## src/rtl/pipelined_barrel_shifter_pkg.sv

```systemverilog
// Shared types and helpers for the pipelined barrel shifter.
//   shift_mode_e : shift mode encoding carried with every beat
//   stage_count  : number of single-bit-of-amount stages for an N-bit word
package shifter_pkg;

  typedef enum logic [1:0] {
    SHIFT_SLL = 2'b00,  // logical left, zero fill
    SHIFT_SRL = 2'b01,  // logical right, zero fill
    SHIFT_SRA = 2'b10,  // arithmetic right, fill with original MSB
    SHIFT_ROR = 2'b11   // rotate right
  } shift_mode_e;

  // ceil(log2(n)): one stage per bit of the shift amount
  function automatic int stage_count(input int n);
    int s;
    s = 0;
    for (int p = 1; p < n; p = p * 2) begin
      s = s + 1;
    end
    return s;
  endfunction

endpackage

```

## src/rtl/pipelined_barrel_shifter_stage.sv

```systemverilog
// shift_stage: combinational shift of one pipeline stage by 2^K bit positions.
//   din  : data entering the stage
//   en   : amount bit K; when low the data passes unchanged
//   mode : shift mode of the beat
//   sign : original MSB of the beat, used as SRA fill
//   dout : shifted data
module shift_stage
  import shifter_pkg::*;
#(
  parameter int N = 8,
  parameter int K = 0
) (
  input  logic [N-1:0] din,
  input  logic         en,
  input  shift_mode_e  mode,
  input  logic         sign,
  output logic [N-1:0] dout
);

  localparam int S = 1 << K;

  logic [N-1:0] shifted_s;
  logic [N-1:0] high_mask_s;

  // Top S bits set; these are the positions a right shift vacates
  assign high_mask_s = ~({N{1'b1}} >> S);

  // Mode-dependent shift by the fixed distance of this stage
  always_comb begin
    shifted_s = din;
    case (mode)
      SHIFT_SLL: shifted_s = din << S;
      SHIFT_SRL: shifted_s = din >> S;
      // fill uses the beat's original MSB, not this stage's din MSB
      SHIFT_SRA: shifted_s = (din >> S) | ({N{sign}} & high_mask_s);
      SHIFT_ROR: shifted_s = (din >> S) | (din << (N - S));
      default:   shifted_s = din;
    endcase
  end

  // Apply the shift only when this stage's amount bit is set
  always_comb begin
    if (en) begin
      dout = shifted_s;
    end else begin
      dout = din;
    end
  end

endmodule

```

## src/rtl/pipelined_barrel_shifter.sv

```systemverilog
// pipelined_barrel_shifter: log2(N)-stage registered barrel shifter with
// valid/ready handshakes. Stage k applies the 2^k shift to the beat and
// registers it; the last stage register drives the output directly.
//   clk, rst_n          : clock, asynchronous active-low reset
//   in_valid / in_ready : input handshake
//   in_data, in_amt, in_mode : operand, shift amount, shift mode
//   out_valid / out_ready    : output handshake
//   out_data            : shifted result
module pipelined_barrel_shifter
  import shifter_pkg::*;
#(
  parameter  int N      = 8,
  localparam int STAGES = stage_count(N)
) (
  input  logic                 clk,
  input  logic                 rst_n,
  input  logic                 in_valid,
  output logic                 in_ready,
  input  logic [N-1:0]         in_data,
  input  logic [$clog2(N)-1:0] in_amt,
  input  logic [1:0]           in_mode,
  output logic                 out_valid,
  input  logic                 out_ready,
  output logic [N-1:0]         out_data
);

  // Amount, mode and sign are only needed by downstream stages, so the last
  // stage does not keep them.
  localparam int SIDE = (STAGES > 1) ? STAGES - 1 : 1;

  logic [STAGES-1:0] valid_r;
  logic [N-1:0]      data_r   [STAGES];
  logic [STAGES-1:0] amt_r    [SIDE];
  shift_mode_e       mode_r   [SIDE];
  logic              sign_r   [SIDE];

  logic              adv_s;
  logic [STAGES-1:0] valid_in_s;
  logic [N-1:0]      stage_in_s   [STAGES];
  logic [N-1:0]      stage_out_s  [STAGES];
  logic [STAGES-1:0] stage_amt_s  [STAGES];
  shift_mode_e       stage_mode_s [STAGES];
  logic              stage_sign_s [STAGES];

  // The whole pipe moves together; bubbles advance like beats.
  assign adv_s    = out_ready | ~out_valid;
  assign in_ready = adv_s;

  generate
    for (genvar k = 0; k < STAGES; k++) begin : g_stage
      if (k == 0) begin : g_head
        assign valid_in_s[k]   = in_valid;
        assign stage_in_s[k]   = in_data;
        assign stage_amt_s[k]  = in_amt;
        assign stage_mode_s[k] = shift_mode_e'(in_mode);
        assign stage_sign_s[k] = in_data[N-1];
      end else begin : g_body
        assign valid_in_s[k]   = valid_r[k-1];
        assign stage_in_s[k]   = data_r[k-1];
        assign stage_amt_s[k]  = amt_r[k-1];
        assign stage_mode_s[k] = mode_r[k-1];
        assign stage_sign_s[k] = sign_r[k-1];
      end

      shift_stage #(
        .N (N),
        .K (k)
      ) u_shift_stage (
        .din  (stage_in_s[k]),
        .en   (stage_amt_s[k][k]),
        .mode (stage_mode_s[k]),
        .sign (stage_sign_s[k]),
        .dout (stage_out_s[k])
      );
    end
  endgenerate

  // Pipeline registers: cleared on reset, loaded on advance, held otherwise
  always_ff @(posedge clk or negedge rst_n) begin
    if (!rst_n) begin
      valid_r <= {STAGES{1'b0}};
      for (int k = 0; k < STAGES; k++) begin
        data_r[k] <= {N{1'b0}};
      end
      for (int k = 0; k < SIDE; k++) begin
        amt_r[k]  <= {STAGES{1'b0}};
        mode_r[k] <= SHIFT_SLL;
        sign_r[k] <= 1'b0;
      end
    end else if (adv_s) begin
      valid_r <= valid_in_s;
      for (int k = 0; k < STAGES; k++) begin
        data_r[k] <= stage_out_s[k];
      end
      for (int k = 0; k < STAGES - 1; k++) begin
        amt_r[k]  <= stage_amt_s[k];
        mode_r[k] <= stage_mode_s[k];
        sign_r[k] <= stage_sign_s[k];
      end
    end
  end

  assign out_valid = valid_r[STAGES-1];
  assign out_data  = data_r[STAGES-1];

endmodule

```

## config.mk

```make
export PLATFORM = asap7
export DESIGN_NAME = pipelined_barrel_shifter
export DESIGN_NICKNAME = d
export VERILOG_FILES = /design/src/rtl/pipelined_barrel_shifter_pkg.sv /design/src/rtl/pipelined_barrel_shifter_stage.sv /design/src/rtl/pipelined_barrel_shifter.sv
export SDC_FILE = /design/constraint.sdc
export NUM_CORES = 1
export LEC_CHECK = 0
export BUFFER_PORTS_ARGS = -buffer_cell BUFx2_ASAP7_75t_R
export CAP_MARGIN = 20
export CORE_MARGIN = 1
export CORE_UTILIZATION = 55
export CORNER = TC
export DETAILED_ROUTE_END_ITERATION = 10
export PLACE_DENSITY = 0.79
export SLEW_MARGIN = 20
export SYNTH_ARGS = -nofsm -noshare
export SYNTH_HDL_FRONTEND = slang
export SYNTH_SLANG_ARGS = --single-unit
```

## constraint.sdc

```tcl
# times in ps, capacitances in fF
create_clock -name clk -period 410 [get_ports clk]
set_input_delay 82 -clock clk [delete_from_list [all_inputs] [get_ports clk]]
set_output_delay 82 -clock clk [all_outputs]
set_load 1 [all_outputs]
```

### Word level (Yosys, flattened, before mapping)

Index checks and enable logic that the tools add are counted.
W data, S select, Z words.

| word-level totals | value |
|---|---|
| output and inout port bits | 10 |
| latch bits | 0 |
| bits in registers | 39 |
| logic and storage cells | 36 |
| memories | 0 |
| memory bits (read-only) | 0 |
| bits in writable memories | 0 |

| cells by class | value |
|---|---|
| mux-type cells | 6 |
| add/sub/neg operators | 0 |
| eq/ne operators | 9 |
| divide/modulo/power cells | 0 |
| bitwise logic cells | 8 |
| magnitude comparators | 0 |
| reduce and logical (&&, ||, !) cells | 3 |
| shift operators | 0 |
| multipliers | 0 |

Operator list:

| cell | number |
|---|---|
| $pmux W8 S4 | 3 |
| $mux W8 | 3 |
| $or A4 B8 Y8 | 2 |
| $or A6 B8 Y8 | 2 |
| $or A7 B8 Y8 | 2 |
| $eq A2 B2 Y1 const B | 6 |
| $eq A2 B1 Y1 const B | 3 |
| $logic_not A2 Y1 | 3 |
| $not A1 Y1 | 1 |
| $or A1 B1 Y1 | 1 |

### Longest topological paths before layout

Gate-level depths: netlist of run 1.

| depth | value |
|---|---|
| word-level depth | 3 |
| gate-level depth with buffers | 6 |
| mapped depth without buffers | 5 |

### By module

A second synthesis of run 1 with hierarchy kept.

| second synthesis, totals | value |
|---|---|
| cells, all modules | 254 |
| area, all modules | 33.826 um^2 |

By module, submodules not included:

| module | seq. area each (um^2) | cells an instance | times used | area each (um^2) |
|---|---|---|---|---|
| pipelined_barrel_shifter | 13.647 | 164 | 1 | 24.757 |
| shift_stage at g_stage[0].u_shift_stage | 0.000 | 30 | 1 | 3.193 |
| shift_stage at g_stage[1].u_shift_stage | 0.000 | 30 | 1 | 3.018 |
| shift_stage at g_stage[2].u_shift_stage | 0.000 | 30 | 1 | 2.858 |

### Worst setup path before layout of run 1

Ideal clock, no wire load.

| timing path | value |
|---|---|
| kind | register to output |
| from | register valid_r[2] |
| to | output in_ready |
| path slack | 152.3 ps |
| arrival time | 175.7 ps |
| stages on the path, launching flop included | 5 |
| required time | 328.0 ps |
| cell sequence | DFFASRHQNx1 > NOR2x2 > INVx3 > BUFx6f > BUFx6f |

| on the way | value |
|---|---|
| longest elaborated chain between the ends | 2 |

RTL lines:

| item | line | RTL |
|---|---|---|
| from (decl) | pipelined_barrel_shifter.sv:31 | `logic [STAGES-1:0] valid_r;` |
| from (signal assigned) | pipelined_barrel_shifter.sv:81 | `valid_r <= {STAGES{1'b0}};` |
| from (signal assigned) | pipelined_barrel_shifter.sv:91 | `valid_r <= valid_in_s;` |
| $not A1 Y1 | pipelined_barrel_shifter.sv:46 | `assign adv_s = out_ready \| ~out_valid;` |
| $or A1 B1 Y1 | pipelined_barrel_shifter.sv:46 |  |
| to (decl) | pipelined_barrel_shifter.sv:18 | `output logic in_ready,` |

No other way between the ends.

### Worst setup path in the final report of run 1

Same ends and word-level chain as after synthesis.

==> results of run 1 <==
-- metrics by stage --
| step | setup WS, ps | power (mW) | instances |
|---|---|---|---|
| finish | 73.53 | 0.3991 | 310 |
| global route | 60.02 | 0.4145 | 310 |
| CTS | 71.99 | 0.4009 | 310 |
| detailed placement | 108.5 | 0.3465 | 303 |
| global placement | 111.9 | 0.3444 | 303 |
| floorplan | 152.3 | 0.3277 | 239 |
-- layout make-up --
type	count	area share
tap	54	0.04617
timing repair buffer	29	0.06327
clock buffer	7	0.01881
tie	36	0.04617
multi-input combinational	122	0.3912
sequential	36	0.4002
inverter	26	0.03420
-- cells in the final DEF (no fill, tap or decap) --
cell type / Yosys / routed
AND3x1: 9 / 9
OR2x2: 4 / 4
BUFx3: 3 / 3
AOI221x1: 4 / 4
NOR2x1: 5 / 5
NOR2x2: 1 / 1
OA211x2: 11 / 11
DFFASRHQNx1: 36 / 36
AOI21x1: 15 / 15
AO22x1: 2 / 2
INVx3: 1 / 1
OA222x2: 5 / 5
OAI22x1: 7 / 7
XOR2x2: 1 / 1
AND2x2: 5 / 5
BUFx10: 0 / 1
INVx1: 25 / 25
TIEHIx1: 1 / 36
OR3x1: 8 / 8
NAND2x1: 15 / 15
AO21x1: 11 / 11
BUFx2: 12 / 32
OAI21x1: 7 / 7
OA21x2: 12 / 12
-- cell families (layout without fill, tap and decap cells) --
kind of cell	Yosys count	after routing	synth area share
flip-flops	36	36	0.4566
AND/OR/NAND/NOR	47	47	0.1395
other	1	36	0.001463
buffers and inverters	45	62	0.09561
AO/OA/AOI/OAI	74	74	0.3015
XOR/XNOR	1	1	0.005366
-- flip-flops by register name, summed over array words and instances, names as in the netlist --
name / flops
mode_r: 4
sign_r: 2
valid_r: 3
out_data: 8
amt_r: 3
data_r: 16
-- power groups by stage --
stage	logic [mW]	registers (mW)	clock network, mW
floorplan	0.145	0.183	0
global placement	0.151	0.193	0
detailed placement	0.153	0.194	0
CTS	0.153	0.190	0.0575
global route	0.161	0.193	0.0608
finish	0.153	0.190	0.0565
-- final timing paths --
path                            start         end  slack (ps)  cells after the start
max                        valid_r[2]    in_ready          74                      3
min                         in_amt[1]    amt_r[4]          46                      2
max reg2reg                valid_r[2]  data_r[11]         120                      6
min reg2reg                valid_r[1]  valid_r[2]          53                      1
max in group asynchronous       rst_n    amt_r[5]         323                      1
min in group asynchronous       rst_n   sign_r[0]          54                      1
-- layer usage --
metal  part of all wire  up-vias
M1                    -      766
M2                 0.35     1040
M3                 0.54       68
M4                0.081       11
M5                0.025        0
M6                    0        0
M7                    0        -
==> summary.md, run 1 <==
| Metric | Value |
|---|---|
| Status | finished clean |
| Period utilisation layout | 0.8207 |
| Initial Utilization | 0.5583 |
| Startpoint types | flop |
| Core area | 53.54 um^2 |
| Crit path required time | 328 ps |
| Ant diodes | 0 |
| Crit path buf inv count | 2 |
| Dpl cell area | 33.46 um^2 |
| Die H | 9.371 um |
| Final setup fails | 0 |
| Main flop type after synthesis | DFFASRHQNx1 |
| Final min period | 336.5 ps |
| Synth unique cells | 25 |
| Worst Hold Slack | 46.34 ps |
| Via count | 1885 |
| Area Growth Syn to Fin | 14.10% |
| Largest area contributor in the netlist | DFFASRHQNx1 |
| M3 Use GR | 0.1626 |
| GPL Wtd Cong | 0.5252 |
| Setup TNS | 0 ps |
| Clock transition at path regs | 31 ps |
| Sequential power share | 0.476 |
| TritonCTS Buffers | 5 |
| M3 WL | 261 um |
| Pwr Density | 11700 nW/um^2 |
| CTS Sinks | 36 |
| M4 usage | 0.03143 |
| Detail Route M4 WL | 39 um |
| Ranking of synthesized cells by area | DFFASRHQNx1 (46%), AOI21x1 (5.9%), NAND2x1 (4.4%), OA211x2 (4.3%), OA21x2 (4.1%) |
| Count leader, synth | DFFASRHQNx1 |
| Max-cap violations | 0 |
| Residual DRC | 0 |
| Sw Ratio | 0.3650 |
| Slowest stage delay, CP | 90 ps |
| Cell count after synthesis | 204 |
| Register Area | 13.65 um^2 |
| RSZ-0062 raised after global routing | false |
| Synthesis Warnings | 1 |
| First-pass GRT wire length | 828 um |
| Yosys reg bits | 36 |
| Total global-route track usage | 0.07410 |
| Transition time of the tightest slew-check pin | 153.0 ps |
| Die ar. | 87.82 um^2 |
| Pre-Repair DR Iteration Count | 4 |
| Peak VDD IR | 2281 uV |
| Asr flop ratio synth | 1.000 |
| Post-cts resize count | 0 |
| Fmax | 2.972 GHz |
| Max_slew headroom | 0.5218 |
| Critical path's slowest cell | DFFASRHQNx1 |
| Post-route cell area | 34.10 um^2 |
| P_leak | 19.50 nW |
| CP delay by family, top | flip-flops |
| WP data arrival | 254 ps |
| Vias in the first global route | 1830 |
| Chip width | 9.371 um |
| Final wirelength | 483 um |
| Layout cell share with drive strength beyond 1 | 0.2969 |
| Slew Limit Fails | 0 |
| Grt peak-use layer | M3 |
| CP cell instances | NOR2x2 > INVx3 > BUFx2 |
| Clock Tree Buf Depth | 2 |
| Clk Tree Root Cell | BUFx2 |
| Worst Skew | 3.632 ps |
| Avg Vias per Cell | 6.081 |
| Multi-input logic area | 13.34 um^2 |
| H-tree Lvls | 2 |
| Worst hold path type | input pin to flop |
| Synth top cells by count | DFFASRHQNx1 (36), INVx1 (25), AOI21x1 (15), NAND2x1 (15) |
| Rows | 27 |
| WL M2 | 170 um |
| Largest net degree at the start of global routing | 37 |
| Syn Std Cell Area | 29.89 um^2 |
| Avg WL per Cell | 1.558 um |
| GR Layer Usage M2 | 0.1423 |
| Clock Latency Late Sink | 50 ps |
| Grt total ovfl | 0 |
| I/O pin count | 27 |
| P_sw | 145.7 uW |
| I/O Buffers | 26 |
| Starting DRT DRC Count | 50 |
| Max FO, Critical Path | 30 |
| Post-CTS setup repair buffer count | 0 |
| Top cell type's share of synthesized area | 0.4566 |
| Setup CP Type | flop to primary output |
| CP Capture Type | primary output |
| Hold buffer count at CTS | 0 |
| Final Hold Viols | 0 |
| Layout fillers | 308 |
| CTS tree | done |
| Clk pwr share | 0.142 |
| Dpl hpwl | 372 um |
| Antenna Nets Post-Route | 0 |
| Final nets | 273 |
| Internal | 253.4 uW |
| Final Core Density | 0.6370 |
| Sequential fraction of the synthesis area | 0.4566 |
| Part of the power in combinational logic | 0.382 |
| Mean Syn Cell Area | 0.1465 um^2 |
(Power assumes the default switching activity.)
==> run 2, diff against run 1 <==
--- a/config.mk
+++ b/config.mk
@@ -8,10 +8,10 @@
 export BUFFER_PORTS_ARGS = -buffer_cell BUFx2_ASAP7_75t_R
 export CAP_MARGIN = 20
 export CORE_MARGIN = 1
-export CORE_UTILIZATION = 55
+export CORE_UTILIZATION = 53
 export CORNER = TC
 export DETAILED_ROUTE_END_ITERATION = 10
-export PLACE_DENSITY = 0.79
+export PLACE_DENSITY = 0.8
 export SLEW_MARGIN = 20
 export SYNTH_ARGS = -nofsm -noshare
 export SYNTH_HDL_FRONTEND = slang
==> constraint.sdc (replaced) <==
# times in ps, capacitances in fF
create_clock -name clk -period 290 [get_ports clk]
set_input_delay 58 -clock clk [delete_from_list [all_inputs] [get_ports clk]]
set_output_delay 58 -clock clk [all_outputs]
set_load 1 [all_outputs]
==> summary.md, run 2 (synthesized netlist as in run 1, its figures left out) <==
| Metric | Value |
|---|---|
| Final Core Density | 0.6358 (-0.001181) |
| CP Capture Type | primary output |
| Clock Latency Late Sink | 53 ps (+3 ps) |
| Max_slew headroom | 0.5071 (-0.01473) |
| H-tree Lvls | 2 (unchanged) |
| First-pass GRT wire length | 805 um (-2.8%) |
| P_leak | 20.05 nW (+2.8%) |
| CTS Sinks | 36 (unchanged) |
| I/O pin count | 27 (unchanged) |
| Clock transition at path regs | 35 ps (+4 ps) |
| Final min period | 280.3 ps |
| Clk Tree Root Cell | BUFx2 |
| Slew Limit Fails | 0 (unchanged) |
| Post-cts resize count | 0 (unchanged) |
| Layout cell share with drive strength beyond 1 | 0.3103 (+0.01347) |
| Worst Skew | 5.265 ps (+1.633 ps) |
| Starting DRT DRC Count | 34 (-32%) |
| Placed instance count | 307 (+1.3%) |
| Startpoint types | flop |
| Critical path's slowest cell | DFFASRHQNx1 |
| Largest net degree at the start of global routing | 37 (unchanged) |
| Largest Register | data_r |
| Max FO, Critical Path | 28 (-6.7%) |
| Final nets | 277 (+1.5%) |
| Clock Tree Buf Depth | 2 (unchanged) |
| Die ar. | 90.42 um^2 (+3.0%) |
| Pre-Repair DR Iteration Count | 5 (+1) |
| Most frequent cells in the layout | DFFASRHQNx1 (36), TIEHIx1 (36), BUFx2 (32), INVx1 (25) |
| Final setup fails | 0 (unchanged) |
| Max FFs per register | 16 (unchanged) |
| Via count | 1999 (+6.0%) |
| TritonCTS Buffers | 5 (unchanged) |
| Final std cells w/o fill | 315 (+1.6%) |
| Grt total ovfl | 0 (unchanged) |
| Initial Utilization | 0.5502 (-0.008088) |
| Final Hold Viols | 0 (unchanged) |
| Max-cap violations | 0 (unchanged) |
| Layout fillers | 287 (-6.8%) |
| Hold buffer count at CTS | 0 (unchanged) |
| Crit path required time | 232 ps (-96 ps) |
| Chip width | 9.509 um (+1.5%) |
| Peak VDD IR | 2981 uV (+31%) |
| Rows | 27 (unchanged) |
| Post-route cell area | 34.54 um^2 (+1.3%) |
| Vias in the first global route | 1816 (-0.77%) |
| Die H | 9.509 um (+1.5%) |
| Setup CP Type | flop to primary output |
| Worst hold path type | input pin to flop |
| WP data arrival | 222 ps (-32 ps) |
| Slowest stage delay, CP | 73 ps (-17 ps) |
| Post-CTS setup repair buffer count | 0 (unchanged) |
| RSZ-0062 raised after global routing | false |
| Period utilisation layout | 0.9665 |
| Transition time of the tightest slew-check pin | 157.7 ps (+4.714 ps) |
| CP cell instances | NOR2x2 > INVx4 > BUFx2 |
| I/O Buffers | 26 (unchanged) |
| CTS tree | done |
| Avg WL per Cell | 1.517 um (-2.6%) |
| Pwr Density | 16650 nW/um^2 (+42%) |
| GPL Wtd Cong | 0.5309 (+1.1%) |
| Final wirelength | 478 um (-1.0%) |
| Setup TNS | 0 ps (unchanged) |
| Core area | 54.33 um^2 (+1.5%) |
| Residual DRC | 0 (unchanged) |
| Status | finished clean |
| Dpl cell area | 33.81 um^2 (+1.0%) |
| Antenna Nets Post-Route | 0 (unchanged) |
| Avg Vias per Cell | 6.346 (+4.4%) |
| Area Growth Syn to Fin | 15.56% |
| Fmax | 3.568 GHz |
| Total global-route track usage | 0.07041 (-0.003691) |
| Ant diodes | 0 (unchanged) |
| Dpl hpwl | 361.2 um (-2.9%) |
-- run 2: cell types whose count changed in the layout (fill, tap and decap cells not counted) --
cell | previous run | this run
BUFx3 | 3 | 7
INVx4 | 0 | 1
-- run 2: path summary, 6_finish.rpt --
path	to	depth (start not counted)	slack, ps	startpoint
worst max-delay path	in_ready	3	10	valid_r[2]
worst min-delay path	amt_r[5]	2	20	in_amt[2]
worst max register to register	data_r[13]	4	62	amt_r[4]
worst min register to register	valid_r[2]	1	49	valid_r[1]
max in group asynchronous	amt_r[4]	1	226	rst_n
min in group asynchronous	data_r[23]	1	24	rst_n
-- run 2: area by class of cell --
| type | count | area (um^2) | area share |
|---|---|---|---|
| Multi-Input combinational cell | 122 | 13.34 | 0.3862 |
| Inverter | 26 | 1.181 | 0.03419 |
| Tie cell | 36 | 1.575 | 0.04559 |
| Tap cell | 54 | 1.575 | 0.04559 |
| Clock inverter | 1 | 0.07290 | 0.002111 |
| Sequential cell | 36 | 13.65 | 0.3951 |
| Clock buffer | 7 | 0.6415 | 0.01857 |
| Timing Repair Buffer | 33 | 2.508 | 0.07260 |
-- run 2: per-stage QoR --
stage                     hold slack, ps  total power [mW]  worst slack, ps
after detailed placement           54.93            0.4952            51.97
final                              20.46            0.5751            9.709
after global placement             54.37            0.4915            53.36
after floorplan                    36.84            0.4633            56.33
after CTS                          19.45            0.5762            2.907
after global routing               16.90            0.5957            3.720
-- run 2: power breakdown --
part,total (mW),internal [mW],switching (mW)
clock,0.0857,0.0367,0.0489
combinational,0.227,0.116,0.110
sequential,0.263,0.210,0.0524
-- run 2: worst max-delay path, delay by kind of cell, from the launching register on --
family                 cells  cell delay, ps
buffers and inverters      2              65
flip-flops                 1              73
AND/OR/NAND/NOR            1              22
-- run 2: routing by layer --
metal  GRT usage  vias to the layer above  wire [um]
M7             0                        -          0
M6             0                        0          0
M5       0.03071                        0         18
M4       0.02664                       17         46
M3        0.1355                      102        237
M2        0.1539                     1105        176
M1             -                      775          -
==> run 3, diff against run 2 <==
--- a/config.mk
+++ b/config.mk
@@ -11,6 +11,7 @@
 export CORE_UTILIZATION = 53
 export CORNER = TC
 export DETAILED_ROUTE_END_ITERATION = 10
+export MAX_ROUTING_LAYER = M5
 export PLACE_DENSITY = 0.8
 export SLEW_MARGIN = 20
 export SYNTH_ARGS = -nofsm -noshare
==> summary.md, run 3 (synthesized netlist as in run 1, its figures left out) <==
| Metric | Value |
|---|---|
| Transition time of the tightest slew-check pin | 160.6 ps (+2.904 ps) |
| CP Capture Type | primary output |
| CP startpoint | valid_r[2] |
| P_leak | 20.11 nW (+0.31%) |
| Final Core Density | 0.6363 (about the same) |
| TritonCTS Buffers | 5 (unchanged) |
| Layout cell share with drive strength beyond 1 | 0.3103 (unchanged) |
| Final std cells w/o fill | 315 (unchanged) |
| Hold Crit Start | in_valid |
| Startpoint types | flop |
| Most frequent cells in the layout | DFFASRHQNx1 (36), TIEHIx1 (36), BUFx2 (31), INVx1 (25) |
| Post-CTS setup repair buffer count | 0 (unchanged) |
| Clk Tree Root Cell | BUFx2 |
| Core area | 54.33 um^2 (unchanged) |
| Dpl cell area | 33.81 um^2 (unchanged) |
| Total global-route track usage | 0.09388 (+0.02346) |
| First-pass GRT wire length | 821 um (+2.0%) |
| CTS tree | done |
| Initial Utilization | 0.5502 (unchanged) |
| Worst hold path type | input pin to flop |
| Clock transition at path regs | 35 ps (about the same) |
| Final Hold Viols | 0 (unchanged) |
| Register Area | 13.65 um^2 (unchanged) |
| Layout fillers | 307 (+7.0%) |
| Die H | 9.509 um (unchanged) |
| Starting DRT DRC Count | 55 (+62%) |
| Largest net degree at the start of global routing | 37 (unchanged) |
| Residual DRC | 0 (unchanged) |
| Grt total ovfl | 0 (unchanged) |
| Chip width | 9.509 um (unchanged) |
| Largest Register | data_r |
| Avg Vias per Cell | 6.175 (-2.7%) |
| H-tree Lvls | 2 (unchanged) |
| WP data arrival | 218 ps (-4 ps) |
| Die ar. | 90.42 um^2 (unchanged) |
| I/O pin count | 27 (unchanged) |
| Crit path required time | 232 ps (about the same) |
| Setup CP Type | flop to primary output |
| GPL Wtd Cong | 0.5973 (+13%) |
| Peak VDD IR | 3399 uV (+14%) |
| Ant diodes | 0 (unchanged) |
| Final min period | 276.5 ps (-3.841 ps) |
| Rows | 27 (unchanged) |
| Area Growth Syn to Fin | 15.66% (about the same) |
| Sw Ratio | 0.3715 (+0.003841) |
| Multi-input logic area | 13.34 um^2 (unchanged) |
| Period utilisation layout | 0.9533 (-0.01324) |
| Part of the power in combinational logic | 0.393 (about the same) |
| Tot Pwr | 575.8 uW (+0.12%) |
| Internal | 361.9 uW (-0.49%) |
| Pre-Repair DR Iteration Count | 4 (-1) |
| Avg WL per Cell | 1.502 um (-1.0%) |
| Placed instance count | 307 (unchanged) |
| Setup TNS | 0 ps (unchanged) |
| Max FO, Critical Path | 28 (unchanged) |
| Post-cts resize count | 0 (unchanged) |
| Max_slew headroom | 0.4980 (-0.009074) |
| Slew Limit Fails | 0 (unchanged) |
| Clock Tree Buf Depth | 2 (unchanged) |
| Fmax | 3.617 GHz (+1.4%) |
| Hold buffer count at CTS | 0 (unchanged) |
| Vias in the first global route | 1782 (-1.9%) |
| Post-route cell area | 34.57 um^2 (about the same) |
| RSZ-0062 raised after global routing | false |
| Dpl hpwl | 363 um (+0.50%) |
| Final nets | 277 (unchanged) |
| Sequential power share | 0.456 (about the same) |
| I/O Buffers | 26 (unchanged) |
| Final setup fails | 0 (unchanged) |
| Clk pwr share | 0.150 (about the same) |
| Max FFs per register | 16 (unchanged) |
| P_sw | 213.9 uW (+1.2%) |
| Status | finished clean |
| Via count | 1945 (-2.7%) |
| Reg2reg start | amt_r[4] |
| Max-cap violations | 0 (unchanged) |
| Pwr Density | 16660 nW/um^2 (about the same) |
| Clock Latency Late Sink | 54 ps (about the same) |
| Antenna Nets Post-Route | 0 (unchanged) |
| Final wirelength | 473 um (-1.0%) |
| Worst Skew | 4.956 ps (-0.3096 ps) |
| CTS Sinks | 36 (unchanged) |
-- run 3: cell types whose count changed in the layout (fill, tap and decap cells not counted) --
cell / previous run / this run
INVx5: 0 / 1
BUFx2: 32 / 31
-- run 3: final timing paths --
path | slack, ps | endpoint | cells past startpoint
max reg2reg | 62 | data_r[11] | 4
min | 19 | valid_r[0] | 2
max | 14 | in_ready | 3
min reg2reg | 48 | valid_r[2] | 1
max in group asynchronous | 226 | data_r[18] | 1
min in group asynchronous | 26 | data_r[23] | 1
-- run 3: layout make-up --
| cell class | count | area share |
|---|---|---|
| clock buffers | 6 | 0.01645 |
| clock inverters | 2 | 0.004639 |
| inverters | 26 | 0.03458 |
| multi-input cells | 122 | 0.3859 |
| flip-flops and latches | 36 | 0.3948 |
| well taps | 54 | 0.04555 |
| tie cells | 36 | 0.04555 |
| repair buffers | 33 | 0.07254 |
-- run 3: critical path, cell delays in order, from the launching register on --
cell and delay [ps]:
DFFASRHQNx1 73, NOR2x2 23, INVx5 27, BUFx2 32
-- run 3: power groups by stage --
stage / combinational (mW) / sequential [mW] / clock [mW]
2_1_floorplan: 0.205 / 0.259 / 0
3_3_place_gp: 0.224 / 0.267 / 0
3_5_place_dp: 0.227 / 0.269 / 0
4_1_cts: 0.227 / 0.263 / 0.0880
5_1_grt: 0.239 / 0.267 / 0.0929
6_report: 0.226 / 0.263 / 0.0866
-- run 3: layer usage --
layer	global-route usage	wire length, um	vias to the layer above
M6	-	0	0
M7	-	0	-
M2	0.1582	185	1071
M1	-	-	775
M4	0.02067	35	17
M5	0.03023	16	0
M3	0.1437	236	82
-- run 3: per-stage QoR --
| stage | setup slack, ps | hold slack [ps] |
|---|---|---|
| floorplan | 56.33 | 36.84 |
| global placement | 53.05 | 54.37 |
| detailed placement | 50.91 | 54.37 |
| CTS | 0.7300 | 17.80 |
| global route | 4.624 | 14.77 |
| finish | 13.55 | 19.35 |
